`src/rtl/div_pkg.sv`:
```
// Shared definitions for the sequential restoring divider.
// Holds the FSM state encoding, the default operand widths and a
// helper that sizes the iteration counter for a given dividend width.
package div_pkg;

    typedef enum logic [1:0] {
        IDLE = 2'd0,
        RUN  = 2'd1,
        DONE = 2'd2
    } state_t;

    localparam int DW_DEF = 6;
    localparam int VW_DEF = 3;

    // The counter must be able to hold the value DW, so it needs
    // enough bits for DW+1 distinct values.
    function automatic int cntWidth(input int dw);
        return $clog2(dw + 1);
    endfunction

    localparam int CNT_W = cntWidth(DW_DEF);

endpackage

```
`src/rtl/div_step.sv`:
```
// One combinational restoring-division step.
// Ports:
//   remIn       - partial remainder before this step (VW+1 bits, guard bit on top)
//   dividendBit - next dividend bit, MSB first
//   divisor     - captured divisor
//   remOut      - partial remainder after the trial subtract / restore
//   quoBit      - quotient bit resolved by this step
module div_step #(
    parameter int VW = 3
) (
    input  logic [VW:0]   remIn,
    input  logic          dividendBit,
    input  logic [VW-1:0] divisor,
    output logic [VW:0]   remOut,
    output logic          quoBit
);

    logic [VW+1:0] shifted;

    // Shift in the next dividend bit, then trial-subtract. The compare is
    // done on the full shifted value so a set guard bit can never be lost;
    // when the subtraction would go negative the shifted value is kept,
    // which is the "restore" half of the algorithm.
    always_comb begin
        shifted = {remIn, dividendBit};
        quoBit  = (shifted >= {2'b00, divisor});
        if (quoBit) begin
            remOut = shifted[VW:0] - {1'b0, divisor};
        end else begin
            remOut = shifted[VW:0];
        end
    end

endmodule

```
`src/rtl/seq_divider.sv`:
```
// Sequential restoring divider: one quotient bit per clock behind a
// start/done handshake. Intended as the inverse of the 3x3 multiplier.
// Ports:
//   clk, rst_n   - clock and asynchronous active-low reset
//   start        - request, only honoured while the FSM is idle
//   dividend     - DW-bit unsigned dividend, captured on accept
//   divisor      - VW-bit unsigned divisor, captured on accept
//   busy         - high from accept until the done pulse ends
//   done         - one-cycle pulse, result outputs valid
//   quotient     - DW-bit quotient, held until the next result
//   remainder    - VW-bit remainder, held until the next result
//   div_by_zero  - set with the result when the divisor was zero
module seq_divider
    import div_pkg::*;
#(
    parameter int DW = DW_DEF,
    parameter int VW = VW_DEF
) (
    input  logic          clk,
    input  logic          rst_n,
    input  logic          start,
    input  logic [DW-1:0] dividend,
    input  logic [VW-1:0] divisor,
    output logic          busy,
    output logic          done,
    output logic [DW-1:0] quotient,
    output logic [VW-1:0] remainder,
    output logic          div_by_zero
);

    localparam int CW = cntWidth(DW);

    state_t        state_q;
    logic [VW:0]   partRem_q;
    logic [DW-1:0] quoShift_q;
    logic [VW-1:0] divisor_q;
    logic [CW-1:0] count_q;
    logic          divZero_q;
    logic          busy_q;
    logic          done_q;
    logic [DW-1:0] quotient_q;
    logic [VW-1:0] remainder_q;
    logic          divByZero_q;

    logic [VW:0]   partRem_d;
    logic          quoBit_d;

    // quoShift_q doubles as the dividend and quotient shift register:
    // dividend bits leave from the MSB while quotient bits enter at the LSB.
    div_step #(
        .VW(VW)
    ) u_step (
        .remIn      (partRem_q),
        .dividendBit(quoShift_q[DW-1]),
        .divisor    (divisor_q),
        .remOut     (partRem_d),
        .quoBit     (quoBit_d)
    );

    // Control FSM plus datapath registers. The result is registered on the
    // DONE edge, so done rises one edge after the last RUN iteration and the
    // FSM is already back in IDLE during the done cycle, ready to accept a
    // held start on the edge where done falls.
    always_ff @(posedge clk or negedge rst_n) begin
        if (!rst_n) begin
            state_q     <= IDLE;
            partRem_q   <= '0;
            quoShift_q  <= '0;
            divisor_q   <= '0;
            count_q     <= '0;
            divZero_q   <= 1'b0;
            busy_q      <= 1'b0;
            done_q      <= 1'b0;
            quotient_q  <= '0;
            remainder_q <= '0;
            divByZero_q <= 1'b0;
        end else begin
            done_q <= 1'b0;
            case (state_q)
                IDLE: begin
                    busy_q <= start;
                    if (start) begin
                        quoShift_q <= dividend;
                        divisor_q  <= divisor;
                        partRem_q  <= '0;
                        count_q    <= '0;
                        divZero_q  <= (divisor == '0);
                        // A zero divisor skips the iterations entirely.
                        state_q    <= (divisor == '0) ? DONE : RUN;
                    end
                end
                RUN: begin
                    partRem_q  <= partRem_d;
                    quoShift_q <= {quoShift_q[DW-2:0], quoBit_d};
                    count_q    <= count_q + 1'b1;
                    if (count_q == CW'(DW - 1)) begin
                        state_q <= DONE;
                    end
                end
                DONE: begin
                    done_q      <= 1'b1;
                    quotient_q  <= divZero_q ? '1 : quoShift_q;
                    remainder_q <= divZero_q ? '0 : partRem_q[VW-1:0];
                    divByZero_q <= divZero_q;
                    state_q     <= IDLE;
                end
                default: begin
                    state_q <= IDLE;
                end
            endcase
        end
    end

    assign busy        = busy_q;
    assign done        = done_q;
    assign quotient    = quotient_q;
    assign remainder   = remainder_q;
    assign div_by_zero = divByZero_q;

endmodule

```
`config.mk`:
```
export PLATFORM = ihp-sg13g2
export DESIGN_NAME = seq_divider
export DESIGN_NICKNAME = d
export VERILOG_FILES = /design/src/rtl/div_pkg.sv /design/src/rtl/div_step.sv /design/src/rtl/seq_divider.sv
export SDC_FILE = /design/constraint.sdc
export NUM_CORES = 1
export LEC_CHECK = 0
export CAP_MARGIN = 20
export CORE_MARGIN = 20
export CORE_UTILIZATION = 65
export DETAILED_ROUTE_END_ITERATION = 6
export DONT_BUFFER_PORTS = 1
export GPL_ROUTABILITY_DRIVEN = 0
export PLACE_DENSITY = 0.82
export SYNTH_ARGS = -nofsm -noshare
export SYNTH_HDL_FRONTEND = slang
export SYNTH_SLANG_ARGS = --single-unit
export TNS_END_PERCENT = 100
```
`constraint.sdc`:
```
create_clock -name clk -period 2.65 [get_ports clk]
set_input_delay 0.3975 -clock clk [delete_from_list [all_inputs] [get_ports clk]]
set_output_delay 0.3975 -clock clk [all_outputs]
set_load 0.01 [all_outputs]
```
# ---- After elaboration in Yosys (flattened, before gate mapping)
# Cells that the tools add are included.
dict set report totals {
  ff_bits 31
  inputBits 12
  output_inout_bits 12
  elab_cells 39
}
dict set report op_classes {
  addsub 2
  n_lt_le_gt_ge 1
  eq_ne 5
  n_mux 14
  reduce_logical 6
}
# cell count
set ops {}
lappend ops {{6-bit 2-to-1 mux} 2}
lappend ops {{6-bit one-hot mux with 2 select lines} 1}
lappend ops {{4-bit 2-to-1 mux} 2}
lappend ops {{4-bit one-hot mux with 2 select lines} 1}
lappend ops {{2-bit 2-to-1 mux} 3}
lappend ops {{3-bit 2-to-1 mux} 2}
lappend ops {{3-bit one-hot mux with 2 select lines} 1}
lappend ops {{2-bit AND reduction} 3}
lappend ops {{5-bit by 3-bit greater-or-equal comparator with 1-bit output} 1}
lappend ops {{2-bit inequality test (second input constant)} 2}
lappend ops {{2-bit one-hot mux with 2 select lines} 1}
lappend ops {{4-bit by 3-bit subtractor with 4-bit output} 1}
lappend ops {{3-bit by 1-bit adder with 3-bit output (second input constant)} 1}
lappend ops {{3-bit equality test (second input constant)} 1}
lappend ops {{3-bit zero test} 1}
lappend ops {{2-bit by 1-bit equality test with 1-bit output (second input constant)} 1}
lappend ops {{2-bit equality test (second input constant)} 1}
lappend ops {{2-bit zero test} 1}
lappend ops {{2-bit nonzero test} 1}
lappend ops {{1-bit 2-to-1 mux} 1}

# ---- Depth between registers and ports, before layout
# Gate-level depths: netlist of the first run.
dict set report logic_depth {
  ltp_word 4
  depth_mapped 6
  mapped_depth_nobuf 5
}

# ---- Hierarchy
# A second synthesis of the first run with hierarchy kept.
dict set report unflattened {
  cells_unflattened 159
  area_unflattened_um2 2770.3
}
# module n_inst cells_per_inst area_each_um2 seq_area_each_um2
set modules_own_cells {}
lappend modules_own_cells {seq_divider 1 127 2452.8 1518.7}
lappend modules_own_cells {div_step 1 32 317.5 0.0}

# ---- Least setup slack after synthesis of the first run
# No wires, ideal clock.
dict set report synth_path {
  path_kind {input-to-reg}
  from {input start}
  to {register quoShift_q[0]}
  setup_ns 0.128
  arrival_ns 0.805
  required_time_ns 2.522
  slack_ns 1.717
  stages 5
  path_buffers 2
  path_cell_list {o21ai_1 buf_2 buf_2 nand2_1 o21ai_1}
}
dict set report synth_between {
  elab_chain_cells 2
}
# element line_no
set synth_lines {}
lappend synth_lines {{from (decl)} seq_divider.sv:21} ;# input logic start,
lappend synth_lines {{2-bit inequality test (no line)} n/a}
lappend synth_lines {{2-bit AND reduction (no line)} n/a}
lappend synth_lines {{to (signal assigned)} seq_divider.sv:83} ;# quoShift_q <= dividend;
lappend synth_lines {{to (signal assigned)} seq_divider.sv:94} ;# quoShift_q <= {quoShift_q[DW-2:0], quoBit_d};
lappend synth_lines {{to (decl)} seq_divider.sv:35} ;# logic [DW-1:0] quoShift_q;
# No other way between the ends.
# A chain may end at the register's enable or synchronous reset.

# ---- Worst setup path in the final report of the first run
dict set report layout_path {
  from {register partRem_q[0]}
  to {register partRem_q[1]}
}
dict set report layout_between {
  elab_chain_cells 3
  word_cells_on_any_way 4
  classes_between {add/sub: 1; order compare: 1; mux: 2}
}
# element line_no
set layout_lines {}
lappend layout_lines {{from (decl)} seq_divider.sv:34} ;# logic [VW:0] partRem_q;
lappend layout_lines {{from (signal assigned)} seq_divider.sv:93} ;# partRem_q <= partRem_d;
lappend layout_lines {{4-bit by 3-bit subtractor with 4-bit output or 5-bit by 3-bit greater-or-equal comparator with 1-bit output (tied branches)} {div_step.sv:28, div_step.sv:26}}
lappend layout_lines {{4-bit 2-to-1 mux *} div_step.sv:27} ;# if (quoBit) begin
lappend layout_lines {{4-bit one-hot mux with 2 select lines *} seq_divider.sv:79} ;# case (state_q)
# Every way passes the cells marked *; elsewhere a longest branch is shown, timed or not.

==> flow_summary.html, run 1 <==
<table>
<tr><th>Metric</th><th>Value</th></tr>
<tr><th colspan="2">Timing</th></tr>
<tr><td>Unrepaired setup endpoints after global routing</td><td>false</td></tr>
<tr><td>Peak clock frequency supported by timing</td><td>~870 MHz</td></tr>
<tr><td>Final Hold Violating Endpoints</td><td>0</td></tr>
<tr><td>Final worst path period share</td><td>a little over two fifths</td></tr>
<tr><td>Number of max-fanout violations in the final report</td><td>0</td></tr>
<tr><td>Worst slew pin tran</td><td>~0.33 ns</td></tr>
<tr><td>Max-Slew Margin vs Limit</td><td>between 80% and 90%</td></tr>
<tr><td>Max-slew violation count</td><td>0</td></tr>
<tr><td>Final total negative setup slack</td><td>0 ns</td></tr>
<tr><td>Worst hold slack</td><td>~0.26 ns</td></tr>
<tr><td>Final Setup Violations</td><td>0</td></tr>
<tr><td>Setup Skew</td><td>around 0.0077 ns</td></tr>
<tr><td>Final period demand of the worst path</td><td>1.15 ns</td></tr>
<tr><th colspan="2">Route</th></tr>
<tr><td>Via count of the routed design</td><td>1080</td></tr>
<tr><td>Router iterations before antenna repair</td><td>4</td></tr>
<tr><td>Total routed wirelength</td><td>~4200 um</td></tr>
<tr><td>Post-detailed-route via-to-cell ratio</td><td>between 6 and 7</td></tr>
<tr><td>Violation count after the first detailed-routing iteration</td><td>between 90 and 100</td></tr>
<tr><td>Detail-routed net length per standard cell</td><td>approximately 26 um</td></tr>
<tr><td>Post-DRT Antenna Nets</td><td>0</td></tr>
<tr><td>DRC viols</td><td>0</td></tr>
<tr><th colspan="2">Floorplan</th></tr>
<tr><td>Number of primary I/O pins</td><td>24</td></tr>
<tr><td>Die width</td><td>104 um</td></tr>
<tr><td>Std cell rows</td><td>16</td></tr>
<tr><td>Initial core utilization</td><td>between 60 and 70%</td></tr>
<tr><td>Taps Inserted</td><td>0</td></tr>
<tr><td>Core area</td><td>3860 sq um</td></tr>
<tr><td>Die height</td><td>104 um</td></tr>
<tr><td>Die Footprint</td><td>roughly 11000 sq um</td></tr>
<tr><th colspan="2">Yosys</th></tr>
<tr><td>Distinct cell type count after synthesis</td><td>24</td></tr>
<tr><td>List of most frequent post-synthesis cells</td><td>dfrbpq_1, inv_1, nand2_1</td></tr>
<tr><td>Sequential area share after synthesis</td><td>a little under three fifths</td></tr>
<tr><td>Mean instance size in the synthesized netlist</td><td>17.4 sq um</td></tr>
<tr><td>Cell with the most instances after synthesis</td><td>dfrbpq_1</td></tr>
<tr><td>Synthesized area</td><td>roughly 2700 sq um</td></tr>
<tr><td>Most common flop cell mapped by yosys</td><td>dfrbpq_1</td></tr>
<tr><td>Synth Net Count</td><td>about 170</td></tr>
<tr><td>Total of flip-flops plus latches after synthesis</td><td>31</td></tr>
<tr><td>Largest area contributor in the synthesized netlist</td><td>dfrbpq_1</td></tr>
<tr><td>Cells after Synth</td><td>about 150</td></tr>
<tr><td>Proportion of netlist area held by the largest area contributor</td><td>approximately 57%</td></tr>
<tr><td>Total of warnings raised by yosys</td><td>1</td></tr>
<tr><td>Most area-consuming cells after synthesis</td><td>dfrbpq_1, a21oi_1, nand2_1, mux2_1, nor3_1</td></tr>
<tr><th colspan="2">Clocking</th></tr>
<tr><td>Post-cts sizing count</td><td>0</td></tr>
<tr><td>Clock-pin slew reported for the worst setup and hold paths after clock tree synthesis</td><td>0.05 ns</td></tr>
<tr><td>Worst-skew pair later-pin latency</td><td>around 0.23 ns</td></tr>
<tr><td>Buffers inserted during post-CTS setup optimization</td><td>0</td></tr>
<tr><td>Root buffer cell</td><td>buf_2</td></tr>
<tr><td>Post-cts hold buffer count</td><td>0</td></tr>
<tr><td>Clock sink total</td><td>31</td></tr>
<tr><td>Clock tree from TritonCTS</td><td>done</td></tr>
<tr><td>H-tree depth reported by CTS</td><td>3</td></tr>
<tr><td>Total clock buffers created by CTS</td><td>9</td></tr>
<tr><td>Worst-case clock buffer depth</td><td>2</td></tr>
<tr><th colspan="2">Worst setup path</th></tr>
<tr><td>Largest fanout on the critical path</td><td>7</td></tr>
<tr><td>Type of the setup path with the least slack</td><td>reg2reg</td></tr>
<tr><td>Number of cell instances on the worst register-to-register path</td><td>5</td></tr>
<tr><td>R2R Path Start</td><td>partRem_q[0]</td></tr>
<tr><td>Reg-to-reg setup timing slack</td><td>1.50 ns</td></tr>
<tr><td>Largest stage delay, worst path</td><td>0.31 ns</td></tr>
<tr><td>Cell-by-cell listing of the critical path</td><td>nor2b_2, a221oi_1, o21ai_1, nand4_1, nand3_1</td></tr>
<tr><td>Required time worst endpoint</td><td>~2.8 ns</td></tr>
<tr><td>Startpoint type of the worst setup path</td><td>flip-flop</td></tr>
<tr><td>End of the worst register-to-register path</td><td>partRem_q[1]</td></tr>
<tr><td>Data arrival at the endpoint of the critical path</td><td>approximately 1.3 ns</td></tr>
<tr><td>Worst-path cell with the longest stage delay</td><td>o21ai_1</td></tr>
<tr><td>Kind of end point of the critical path</td><td>flip-flop</td></tr>
<tr><th colspan="2">Power and ir drop</th></tr>
<tr><td>Power per cell area</td><td>~600 nW/um^2</td></tr>
<tr><td>VDD IR-drop max</td><td>between 7000 and 8000 uV</td></tr>
<tr><td>Post-layout total power</td><td>~0.0017 W</td></tr>
<tr><td>Leakage power total</td><td>~83 nW</td></tr>
<tr><th colspan="2">GRT</th></tr>
<tr><td>Total Routing Usage GR</td><td>around 6%</td></tr>
<tr><td>Largest net degree at the start of global routing</td><td>32</td></tr>
<tr><td>Grt ovf</td><td>0</td></tr>
<tr><td>Number of global-route vias before repair</td><td>1072</td></tr>
<tr><td>Global-route wire length before repair</td><td>roughly 6900 um</td></tr>
<tr><td>Initial antenna violation count</td><td>0</td></tr>
<tr><th colspan="2">Min path</th></tr>
<tr><td>Class of the most critical hold timing path</td><td>in2async</td></tr>
<tr><th colspan="2">Placed design</th></tr>
<tr><td>Half-perimeter wire length of the detailed placement result</td><td>between 3000 and 4000 um</td></tr>
<tr><td># port buffers</td><td>0</td></tr>
<tr><th colspan="2">Final layout</th></tr>
<tr><td>Layout Area Growth over Synthesis</td><td>2.99%</td></tr>
<tr><td>Share of post-route cells with drive strength above 1</td><td>about 9.1%</td></tr>
<tr><td>Final-stage net count</td><td>177</td></tr>
<tr><td>Antenna cells</td><td>0</td></tr>
<tr><th colspan="2">Run status</th></tr>
<tr><td>Outcome</td><td>complete, no violations</td></tr>
<tr><th colspan="2">Flow run</th></tr>
<tr><td>Maximum capacitance violations</td><td>0</td></tr>
</table>
==> flip-flops by register name (all words and copies together), names as in the netlist <==
signal       count
state_q          2
quotient         6
busy             1
divZero_q        1
divisor_q        3
done             1
remainder        3
count_q          3
quoShift_q       6
div_by_zero      1
partRem_q        4
==> cell families (layout without fill, tap and decap cells) <==
family | count (synthesis) | in the layout | share of synthesized area [%]
AO/OA/AOI/OAI | 34 | 34 | 12.8
AND/OR/NAND/NOR | 57 | 57 | 19.3
buffers and inverters | 24 | 34 | 5.90
flip-flops | 31 | 31 | 56.8
multiplexers | 6 | 6 | 4.07
XOR/XNOR | 2 | 2 | 1.09
==> cells in the final DEF (no fill, tap or decap) <==
master	Yosys	routed
a21o_1	7	7
a21oi_1	14	14
a221oi_1	1	1
a22oi_1	2	2
buf_1	4	8
buf_2	4	9
dfrbpq_1	31	31
inv_1	15	16
inv_4	1	1
mux2_1	6	6
nand2_1	15	15
nand2b_1	3	3
nand2b_2	1	1
nand3_1	6	6
nand3b_1	2	2
nand4_1	4	4
nor2_1	5	5
nor2b_1	7	7
nor2b_2	2	2
nor3_1	10	10
nor3_2	1	1
o21ai_1	10	10
or2_2	1	1
xnor2_1	2	2
==> layout make-up <==
cell class                      count  area, sq um
Inverter                           16         92.5
Multi-Input combinational cell     99          998
Timing Repair Buffer                8         58.1
Clock buffer                        9         81.6
Fill cell                         180         1110
Sequential cell                    31         1520
Clock inverter                      1         5.44
==> metal layers <==
metal	vias up	wire length (um)	GRT usage, %
Metal1	563	-	-
Metal2	479	2330	16.9
Metal3	38	1750	8.38
Metal4	0	165	0
Metal5	-	0	0
==> worst max-delay path: cells and delay by family (launching register included) <==
| kind | cells | cell delay, ns |
|---|---|---|
| AO/OA/AOI/OAI | 2 | 0.38 |
| AND/OR/NAND/NOR | 3 | 0.42 |
| flip-flops | 1 | 0.23 |
==> power breakdown <==
group	switching, W	internal, W
Clock	0.000102	0.0000675
Combinational	0.000228	0.000205
Sequential	0.000126	0.000929
==> how the worst max path moves through the flow <==
stage | cells past startpoint | slack (ns) | to | startpoint
detailed placement | 4 | 1.55 | quoShift_q[3] | start
CTS | 5 | 1.51 | partRem_q[1] | partRem_q[0]
global placement | 4 | 1.58 | quoShift_q[2] | start
global route | 5 | 1.40 | partRem_q[1] | partRem_q[0]
floorplan | 5 | 1.72 | quoShift_q[0] | start
finish | 5 | 1.50 | partRem_q[1] | partRem_q[0]
==> stage by stage <==
stage	area (sq um)	util (%)	instances	worst slack, ns
finish	2750	71.3	164	1.50
global route	2750	71.3	164	1.40
CTS	2750	71.3	164	1.51
detailed placement	2670	69.1	154	1.55
global placement	2670	69.1	154	1.58
floorplan	2670	-	154	1.72
No activity file was read; power rests on OpenSTA's default activity.
==> run 2: changes to the inputs <==
--- a/config.mk
+++ b/config.mk
@@ -5,13 +5,14 @@
 export SDC_FILE = /design/constraint.sdc
 export NUM_CORES = 1
 export LEC_CHECK = 0
+export ABC_AREA = 1
 export CAP_MARGIN = 20
 export CORE_MARGIN = 20
-export CORE_UTILIZATION = 65
+export CORE_UTILIZATION = 60
 export DETAILED_ROUTE_END_ITERATION = 6
 export DONT_BUFFER_PORTS = 1
 export GPL_ROUTABILITY_DRIVEN = 0
-export PLACE_DENSITY = 0.82
+export PLACE_DENSITY = 0.77
 export SYNTH_ARGS = -nofsm -noshare
 export SYNTH_HDL_FRONTEND = slang
 export SYNTH_SLANG_ARGS = --single-unit
==> constraint.sdc (replaced) <==
create_clock -name clk -period 1.1 [get_ports clk]
set_input_delay 0.165 -clock clk [delete_from_list [all_inputs] [get_ports clk]]
set_output_delay 0.165 -clock clk [all_outputs]
set_load 0.01 [all_outputs]
==> run 2 against run 1 <==
Against the previous run: maximum frequency increased by 10%; hold slack got worse by 0.23 ns; clock skew increased by 0.0040 ns; sequential share of layout area about the same; critical endpoint unchanged.
==> flow_summary.html, run 2 <==
<table>
<tr><th>Metric</th><th>Value</th></tr>
<tr><th colspan="2">Run status</th></tr>
<tr><td>Outcome</td><td>complete, no violations</td></tr>
<tr><th colspan="2">Clocking</th></tr>
<tr><td>Clock-pin slew reported for the worst setup and hold paths after clock tree synthesis</td><td>0.06 ns (about the same)</td></tr>
<tr><td>Worst-skew pair later-pin latency</td><td>0.23 ns (about the same)</td></tr>
<tr><td>Post-cts hold buffer count</td><td>0 (unchanged)</td></tr>
<tr><td>Clock sink total</td><td>31 (unchanged)</td></tr>
<tr><td>Worst-case clock buffer depth</td><td>2 (unchanged)</td></tr>
<tr><td>Root buffer cell</td><td>buf_2</td></tr>
<tr><td>Clock tree from TritonCTS</td><td>done</td></tr>
<tr><td>Total clock buffers created by CTS</td><td>9 (unchanged)</td></tr>
<tr><td>H-tree depth reported by CTS</td><td>3 (unchanged)</td></tr>
<tr><th colspan="2">Yosys</th></tr>
<tr><td>Synth Net Count</td><td>165 (-0.60%)</td></tr>
<tr><td>Distinct cell type count after synthesis</td><td>25 (+4.2%)</td></tr>
<tr><td>List of most frequent post-synthesis cells</td><td>dfrbpq_1, inv_1, nor2_1</td></tr>
<tr><td>Cell with the most instances after synthesis</td><td>dfrbpq_1</td></tr>
<tr><td>Cells after Synth</td><td>153 (-0.65%)</td></tr>
<tr><td>Most area-consuming cells after synthesis</td><td>dfrbpq_1, a21oi_1, inv_1, nor2_1, o21ai_1</td></tr>
<tr><td>Synthesized area</td><td>2610 sq um (-2.5%)</td></tr>
<tr><td>Total of flip-flops plus latches after synthesis</td><td>31 (unchanged)</td></tr>
<tr><td>Total of warnings raised by yosys</td><td>1 (unchanged)</td></tr>
<tr><td>Sequential area share after synthesis</td><td>58.3% (+1.5 points)</td></tr>
<tr><td>Mean instance size in the synthesized netlist</td><td>17.0 sq um (-1.9%)</td></tr>
<tr><td>Most common flop cell mapped by yosys</td><td>dfrbpq_1</td></tr>
<tr><td>Proportion of netlist area held by the largest area contributor</td><td>58.3% (+1.5 points)</td></tr>
<tr><td>Largest area contributor in the synthesized netlist</td><td>dfrbpq_1</td></tr>
<tr><th colspan="2">Timing</th></tr>
<tr><td>Final Setup Violations</td><td>0 (unchanged)</td></tr>
<tr><td>Max-slew violation count</td><td>0 (unchanged)</td></tr>
<tr><td>Max-Slew Margin vs Limit</td><td>91.2% (+4.3 points)</td></tr>
<tr><td>Number of max-fanout violations in the final report</td><td>0 (unchanged)</td></tr>
<tr><td>Worst slew pin tran</td><td>0.221 ns (-0.107 ns)</td></tr>
<tr><td>Final worst path period share</td><td>94.9% (+52 points)</td></tr>
<tr><td>Final period demand of the worst path</td><td>1.04 ns (-0.105 ns)</td></tr>
<tr><td>Final Hold Violating Endpoints</td><td>0 (unchanged)</td></tr>
<tr><td>Setup Skew</td><td>0.0116 ns (+0.00397 ns)</td></tr>
<tr><td>Final total negative setup slack</td><td>0 ns (unchanged)</td></tr>
<tr><td>Final setup margin</td><td>0.0560 ns (-1.45 ns)</td></tr>
<tr><td>Unrepaired setup endpoints after global routing</td><td>true</td></tr>
<tr><td>Peak clock frequency supported by timing</td><td>958 MHz (+10%)</td></tr>
<tr><th colspan="2">Placed design</th></tr>
<tr><td># port buffers</td><td>0 (unchanged)</td></tr>
<tr><td>Instance area after placement</td><td>2620 sq um (-1.8%)</td></tr>
<tr><td>Pre-CTS worst setup slack</td><td>0.0388 ns (-1.51 ns)</td></tr>
<tr><td>Half-perimeter wire length of the detailed placement result</td><td>3100 um (-2.3%)</td></tr>
<tr><th colspan="2">Route</th></tr>
<tr><td>Router iterations before antenna repair</td><td>4 (unchanged)</td></tr>
<tr><td>Via count of the routed design</td><td>1092 (+1.1%)</td></tr>
<tr><td>Total routed wirelength</td><td>4380 um (+3.2%)</td></tr>
<tr><td>Violation count after the first detailed-routing iteration</td><td>118 (+20%)</td></tr>
<tr><td>Post-detailed-route via-to-cell ratio</td><td>6.39 (-3.0%)</td></tr>
<tr><td>DRC viols</td><td>0 (unchanged)</td></tr>
<tr><td>Detail-routed net length per standard cell</td><td>25.6 um (-0.99%)</td></tr>
<tr><td>Post-DRT Antenna Nets</td><td>0 (unchanged)</td></tr>
<tr><th colspan="2">Worst setup path</th></tr>
<tr><td>Type of the setup path with the least slack</td><td>reg2reg</td></tr>
<tr><td>R2R Path Start</td><td>quoShift_q[5]</td></tr>
<tr><td>Data arrival at the endpoint of the critical path</td><td>1.15 ns (-0.11 ns)</td></tr>
<tr><td>Reg-to-reg setup timing slack</td><td>0.06 ns (-1.45 ns)</td></tr>
<tr><td>Startpoint type of the worst setup path</td><td>flip-flop</td></tr>
<tr><td>Number of cell instances on the worst register-to-register path</td><td>10 (+5)</td></tr>
<tr><td>Kind of end point of the critical path</td><td>flip-flop</td></tr>
<tr><td>Required time worst endpoint</td><td>1.21 ns (-1.55 ns)</td></tr>
<tr><td>Largest fanout on the critical path</td><td>7 (unchanged)</td></tr>
<tr><td>End of the worst register-to-register path</td><td>partRem_q[1]</td></tr>
<tr><th colspan="2">Min path</th></tr>
<tr><td>Class of the most critical hold timing path</td><td>in2async</td></tr>
<tr><th colspan="2">Floorplan</th></tr>
<tr><td>Die Footprint</td><td>11200 sq um (+3.4%)</td></tr>
<tr><td>Taps Inserted</td><td>0 (unchanged)</td></tr>
<tr><td>Std cell rows</td><td>16 (unchanged)</td></tr>
<tr><td>Number of primary I/O pins</td><td>24 (unchanged)</td></tr>
<tr><td>Die width</td><td>106 um (+1.7%)</td></tr>
<tr><td>Initial core utilization</td><td>65.6% (-3.7 points)</td></tr>
<tr><td>Core area</td><td>3980 sq um (+3.0%)</td></tr>
<tr><td>Die height</td><td>106 um (+1.7%)</td></tr>
<tr><th colspan="2">Final layout</th></tr>
<tr><td>Most frequent cells in the layout</td><td>dfrbpq_1, inv_1, nor2_1, a21oi_1, o21ai_1</td></tr>
<tr><td>Final instance area</td><td>2770 sq um (+0.53%)</td></tr>
<tr><td>Antenna cells</td><td>0 (unchanged)</td></tr>
<tr><td>Share of post-route cells with drive strength above 1</td><td>20.5% (+11 points)</td></tr>
<tr><td>Final-stage net count</td><td>184 (+4.0%)</td></tr>
<tr><td>Layout Area Growth over Synthesis</td><td>6.19%</td></tr>
<tr><td>Final core utilization</td><td>69.6% (-1.7 points)</td></tr>
<tr><td>Leading cell type in the layout, fill and taps excluded</td><td>dfrbpq_1</td></tr>
<tr><th colspan="2">GRT</th></tr>
<tr><td>Total Routing Usage GR</td><td>5.82% (-0.20 points)</td></tr>
<tr><td>Global-route wire length before repair</td><td>6670 um (-3.2%)</td></tr>
<tr><td>Initial antenna violation count</td><td>0 (unchanged)</td></tr>
<tr><td>Largest net degree at the start of global routing</td><td>32 (unchanged)</td></tr>
<tr><td>Grt ovf</td><td>0 (unchanged)</td></tr>
<tr><td>Number of global-route vias before repair</td><td>1016 (-5.2%)</td></tr>
<tr><th colspan="2">Flow run</th></tr>
<tr><td>Maximum capacitance violations</td><td>0 (unchanged)</td></tr>
</table>
run 2: timing repair:
action                                  4_1_cts  5_1_grt
endpoints found under the setup margin        0        9
setup buffers                                 0        6
gates resized for setup                       0        7
endpoints found under the hold margin         0        0
run 2: how the worst max path moves through the flow:
stage               cells after the start     startpoint  slack (ns)      endpoint
finish                                 10  quoShift_q[5]        0.06  partRem_q[1]
global route                           10  quoShift_q[5]       -0.01  partRem_q[1]
CTS                                     9   divisor_q[0]        0.03  partRem_q[1]
detailed placement                      9   divisor_q[0]        0.04  partRem_q[1]
global placement                        9   divisor_q[0]         0.1  partRem_q[1]
floorplan                              10   partRem_q[0]        0.19  partRem_q[1]
run 2: final cells by class:
class,count,area [sq um]
Fill cell,186,1210
Clock buffer,9,81.6
Timing Repair Buffer,12,96.2
Multi-Input combinational cell,92,900
Sequential cell,31,1530
Clock inverter,1,5.44
Inverter,26,160
run 2: stage by stage:
stage / cells / hold WS [ns]
global route: 171 / 0.00195
floorplan: 153 / 0.262
detailed placement: 155 / 0.275
global placement: 155 / 0.276
finish: 171 / 0.0246
CTS: 165 / 0.0261
run 2: logic make-up (layout without fill, tap and decap cells):
group | count (synthesis) | count (layout) | share of synthesized area, %
compound gates | 37 | 37 | 14.1
buf+inv | 30 | 48 | 7.66
simple gates | 48 | 48 | 15.7
mux | 3 | 3 | 2.09
xor+xnor | 4 | 4 | 2.23
flops | 31 | 31 | 58.3
run 2: metal layers:
| layer | vias up | routed length [um] | GRT usage [%] |
|---|---|---|---|
| Metal1 | 555 | - | - |
| Metal5 | - | 0 | 0 |
| Metal3 | 36 | 1720 | 7.97 |
| Metal2 | 501 | 2460 | 16.4 |
| Metal4 | 0 | 195 | 0 |
run 2: critical path: stages, from the launching register on:
cell and delay [ns]:
dfrbpq_2 0.20, inv_4 0.03, nand2_2 0.07, a21oi_2 0.09, nor2b_2 0.04, nor2b_2 0.08
nand3_1 0.11, buf_4 0.12, a21oi_2 0.06, nand2b_1 0.07, o21ai_1 0.04
Power of run 2 is left out: the tool's default activity adds up to more than one toggle a clock period on the data nets, which glitch-free logic cannot reach.
==> run 3: changes to the inputs <==
--- a/config.mk
+++ b/config.mk
@@ -8,11 +8,11 @@
 export ABC_AREA = 1
 export CAP_MARGIN = 20
 export CORE_MARGIN = 20
-export CORE_UTILIZATION = 60
+export CORE_UTILIZATION = 65
 export DETAILED_ROUTE_END_ITERATION = 6
 export DONT_BUFFER_PORTS = 1
 export GPL_ROUTABILITY_DRIVEN = 0
-export PLACE_DENSITY = 0.77
+export PLACE_DENSITY = 0.83
 export SYNTH_ARGS = -nofsm -noshare
 export SYNTH_HDL_FRONTEND = slang
 export SYNTH_SLANG_ARGS = --single-unit
==> constraint.sdc (replaced) <==
create_clock -name clk -period 1.3 [get_ports clk]
set_input_delay 0.195 -clock clk [delete_from_list [all_inputs] [get_ports clk]]
set_output_delay 0.195 -clock clk [all_outputs]
set_load 0.01 [all_outputs]
==> run 3 against run 2 <==
Against the previous run: cell count shrank 4.1%; first-iteration DRC count shrank 11%; global-route usage decreased by 0.19 points; critical path depth unchanged; sequential share of layout area rose by 1.3 points; hold slack improved by 0.036 ns; register-to-register slack better by 0.09 ns; setup slack gained 0.088 ns; flip-flop and latch count did not move; critical path type unchanged; critical endpoint unchanged.
==> flow_summary.html, run 3 (same netlist as run 2, synthesis figures left out) <==
<table>
<tr><th>Metric</th><th>Value</th></tr>
<tr><th colspan="2">GRT</th></tr>
<tr><td>Initial antenna violation count</td><td>0 (unchanged)</td></tr>
<tr><td>Largest net degree at the start of global routing</td><td>32 (unchanged)</td></tr>
<tr><td>Total Routing Usage GR</td><td>5.63% (-0.19 points)</td></tr>
<tr><td>Grt ovf</td><td>0 (unchanged)</td></tr>
<tr><td>Number of global-route vias before repair</td><td>1030 (+1.4%)</td></tr>
<tr><td>Global-route wire length before repair</td><td>6400 um (-4.1%)</td></tr>
<tr><th colspan="2">Worst setup path</th></tr>
<tr><td>Type of the setup path with the least slack</td><td>reg2reg</td></tr>
<tr><td>Kind of end point of the critical path</td><td>flip-flop</td></tr>
<tr><td>Buffers and inverters on the worst path</td><td>2 (unchanged)</td></tr>
<tr><td>CP delay by family, top</td><td>simple AND/OR/NAND/NOR gates</td></tr>
<tr><td>Startpoint type of the worst setup path</td><td>flip-flop</td></tr>
<tr><td>Cell-by-cell listing of the critical path</td><td>inv_4, nand2_2, a21oi_2, nor2b_2, nor2b_2, nand3_1, buf_1, a21oi_2, nand2b_1, o21ai_1</td></tr>
<tr><td>Largest fanout on the critical path</td><td>7 (unchanged)</td></tr>
<tr><td>R2R Path Start</td><td>quoShift_q[5]</td></tr>
<tr><td>Largest stage delay, worst path</td><td>0.23 ns (+0.03 ns)</td></tr>
<tr><td>Data arrival at the endpoint of the critical path</td><td>1.25 ns (+0.10 ns)</td></tr>
<tr><td>Reg-to-reg setup timing slack</td><td>0.14 ns (+0.09 ns)</td></tr>
<tr><td>Worst-path cell with the longest stage delay</td><td>dfrbpq_1</td></tr>
<tr><td>Required time worst endpoint</td><td>1.39 ns (+0.18 ns)</td></tr>
<tr><td>Number of cell instances on the worst register-to-register path</td><td>10 (unchanged)</td></tr>
<tr><td>End of the worst register-to-register path</td><td>partRem_q[1]</td></tr>
<tr><th colspan="2">Route</th></tr>
<tr><td>Router iterations before antenna repair</td><td>4 (unchanged)</td></tr>
<tr><td>Metal2 Wirelength</td><td>2210 um (-10%)</td></tr>
<tr><td>Total routed wirelength</td><td>3980 um (-9.0%)</td></tr>
<tr><td>Routed length on Metal3</td><td>1720 um (-0.29%)</td></tr>
<tr><td>Top routing layer in use</td><td>Metal4</td></tr>
<tr><td>Via count of the routed design</td><td>1008 (-7.7%)</td></tr>
<tr><td>Post-DRT Antenna Nets</td><td>0 (unchanged)</td></tr>
<tr><td>Violation count after the first detailed-routing iteration</td><td>105 (-11%)</td></tr>
<tr><td>Detail-routed net length per standard cell</td><td>24.3 um (-5.1%)</td></tr>
<tr><td>DRC viols</td><td>0 (unchanged)</td></tr>
<tr><td>Routed length on Metal4</td><td>55 um (-72%)</td></tr>
<tr><td>Post-detailed-route via-to-cell ratio</td><td>6.15 (-3.8%)</td></tr>
<tr><th colspan="2">Timing</th></tr>
<tr><td>Setup Skew</td><td>0.00920 ns (-0.00243 ns)</td></tr>
<tr><td>Max-Slew Margin vs Limit</td><td>91.1% (about the same)</td></tr>
<tr><td>Final Hold Violating Endpoints</td><td>0 (unchanged)</td></tr>
<tr><td>Final total negative setup slack</td><td>0 ns (unchanged)</td></tr>
<tr><td>Max-slew violation count</td><td>0 (unchanged)</td></tr>
<tr><td>Number of max-fanout violations in the final report</td><td>0 (unchanged)</td></tr>
<tr><td>Unrepaired setup endpoints after global routing</td><td>false</td></tr>
<tr><td>Final Setup Violations</td><td>0 (unchanged)</td></tr>
<tr><td>Peak clock frequency supported by timing</td><td>865 MHz (-9.7%)</td></tr>
<tr><td>Final worst path period share</td><td>88.9% (-6.0 points)</td></tr>
<tr><td>Worst slew pin tran</td><td>0.224 ns (+0.00213 ns)</td></tr>
<tr><td>Final setup margin</td><td>0.144 ns (+0.0877 ns)</td></tr>
<tr><td>Final period demand of the worst path</td><td>1.16 ns (+0.112 ns)</td></tr>
<tr><th colspan="2">Floorplan</th></tr>
<tr><td>Core area</td><td>3800 sq um (-4.4%)</td></tr>
<tr><td>Die width</td><td>103 um (-2.4%)</td></tr>
<tr><td>Taps Inserted</td><td>0 (unchanged)</td></tr>
<tr><td>Die height</td><td>103 um (-2.4%)</td></tr>
<tr><td>Std cell rows</td><td>16 (unchanged)</td></tr>
<tr><td>Number of primary I/O pins</td><td>24 (unchanged)</td></tr>
<tr><td>Die Footprint</td><td>10700 sq um (-4.8%)</td></tr>
<tr><td>Initial core utilization</td><td>68.6% (+3.0 points)</td></tr>
<tr><th colspan="2">Clocking</th></tr>
<tr><td>Worst-case clock buffer depth</td><td>2 (unchanged)</td></tr>
<tr><td>H-tree depth reported by CTS</td><td>3 (unchanged)</td></tr>
<tr><td>Root buffer cell</td><td>buf_2</td></tr>
<tr><td>Clock-pin slew reported for the worst setup and hold paths after clock tree synthesis</td><td>0.05 ns (about the same)</td></tr>
<tr><td>Total clock buffers created by CTS</td><td>9 (unchanged)</td></tr>
<tr><td>Buffers inserted during post-CTS setup optimization</td><td>0 (unchanged)</td></tr>
<tr><td>Post-cts hold buffer count</td><td>0 (unchanged)</td></tr>
<tr><td>Worst-skew pair later-pin latency</td><td>0.23 ns (about the same)</td></tr>
<tr><td>Clock tree from TritonCTS</td><td>done</td></tr>
<tr><td>Clock sink total</td><td>31 (unchanged)</td></tr>
<tr><td>Post-cts sizing count</td><td>0 (unchanged)</td></tr>
<tr><th colspan="2">Final layout</th></tr>
<tr><td>Antenna cells</td><td>0 (unchanged)</td></tr>
<tr><td>Final-stage net count</td><td>177 (-3.8%)</td></tr>
<tr><td>Share of post-route cells with drive strength above 1</td><td>15.9% (-4.6 points)</td></tr>
<tr><td>Leading cell type in the layout, fill and taps excluded</td><td>dfrbpq_1</td></tr>
<tr><td>Layout Area Growth over Synthesis</td><td>3.20%</td></tr>
<tr><td>Most frequent cells in the layout</td><td>dfrbpq_1, inv_1, nor2_1</td></tr>
<tr><th colspan="2">Min path</th></tr>
<tr><td>Class of the most critical hold timing path</td><td>in2async</td></tr>
<tr><th colspan="2">Placed design</th></tr>
<tr><td>Half-perimeter wire length of the detailed placement result</td><td>3050 um (-1.6%)</td></tr>
<tr><td>Pre-CTS worst setup slack</td><td>0.179 ns (+0.140 ns)</td></tr>
<tr><td># port buffers</td><td>0 (unchanged)</td></tr>
<tr><th colspan="2">Run status</th></tr>
<tr><td>Outcome</td><td>complete, no violations</td></tr>
<tr><th colspan="2">Flow run</th></tr>
<tr><td>Maximum capacitance violations</td><td>0 (unchanged)</td></tr>
</table>
[run 3: cell count changes in the layout (fill, tap and decap cells not counted), sizes merged]
cell | before | now
buf | 21 | 14
[run 3: worst register-to-register path, delay by kind of cell, from the launching register on]
| kind | cells | stage delay (ns) |
|---|---|---|
| simple gates | 5 | 0.34 |
| buf+inv | 2 | 0.22 |
| flops | 1 | 0.23 |
| compound gates | 3 | 0.24 |
[run 3: how the worst max path moves through the flow]
stage	startpoint	depth (start not counted)	endpoint
floorplan	partRem_q[0]	10	partRem_q[1]
global placement	quoShift_q[5]	10	partRem_q[1]
detailed placement	divisor_q[0]	9	partRem_q[1]
CTS	quoShift_q[5]	10	partRem_q[1]
global route	quoShift_q[5]	10	partRem_q[1]
finish	quoShift_q[5]	10	partRem_q[1]
[run 3: final cells by class]
type                    count  area (sq um)
clock inverters             1          5.44
clock buffers               9          81.6
multi-input cells          92           889
inverters                  26           160
flip-flops and latches     31          1520
fillers                   174          1110
repair buffers              5          36.3
[run 3: stage by stage]
step | cell area, sq um | cells | hold WS, ns | utilization (%)
2_1_floorplan | 2610 | 153 | 0.267 | -
3_3_place_gp | 2600 | 154 | 0.279 | 68.5
3_5_place_dp | 2600 | 154 | 0.285 | 68.5
4_1_cts | 2690 | 164 | 0.0691 | 70.8
5_1_grt | 2690 | 164 | 0.0469 | 70.8
6_report | 2690 | 164 | 0.0610 | 70.8
[run 3: per-layer routing]
metal | vias to the layer above | GRT usage [%]
Metal5 | - | 0
Metal2 | 454 | 15.3
Metal3 | 16 | 8.21
Metal4 | 0 | 0
Metal1 | 538 | -
Power of run 3 is left out for the same reason.
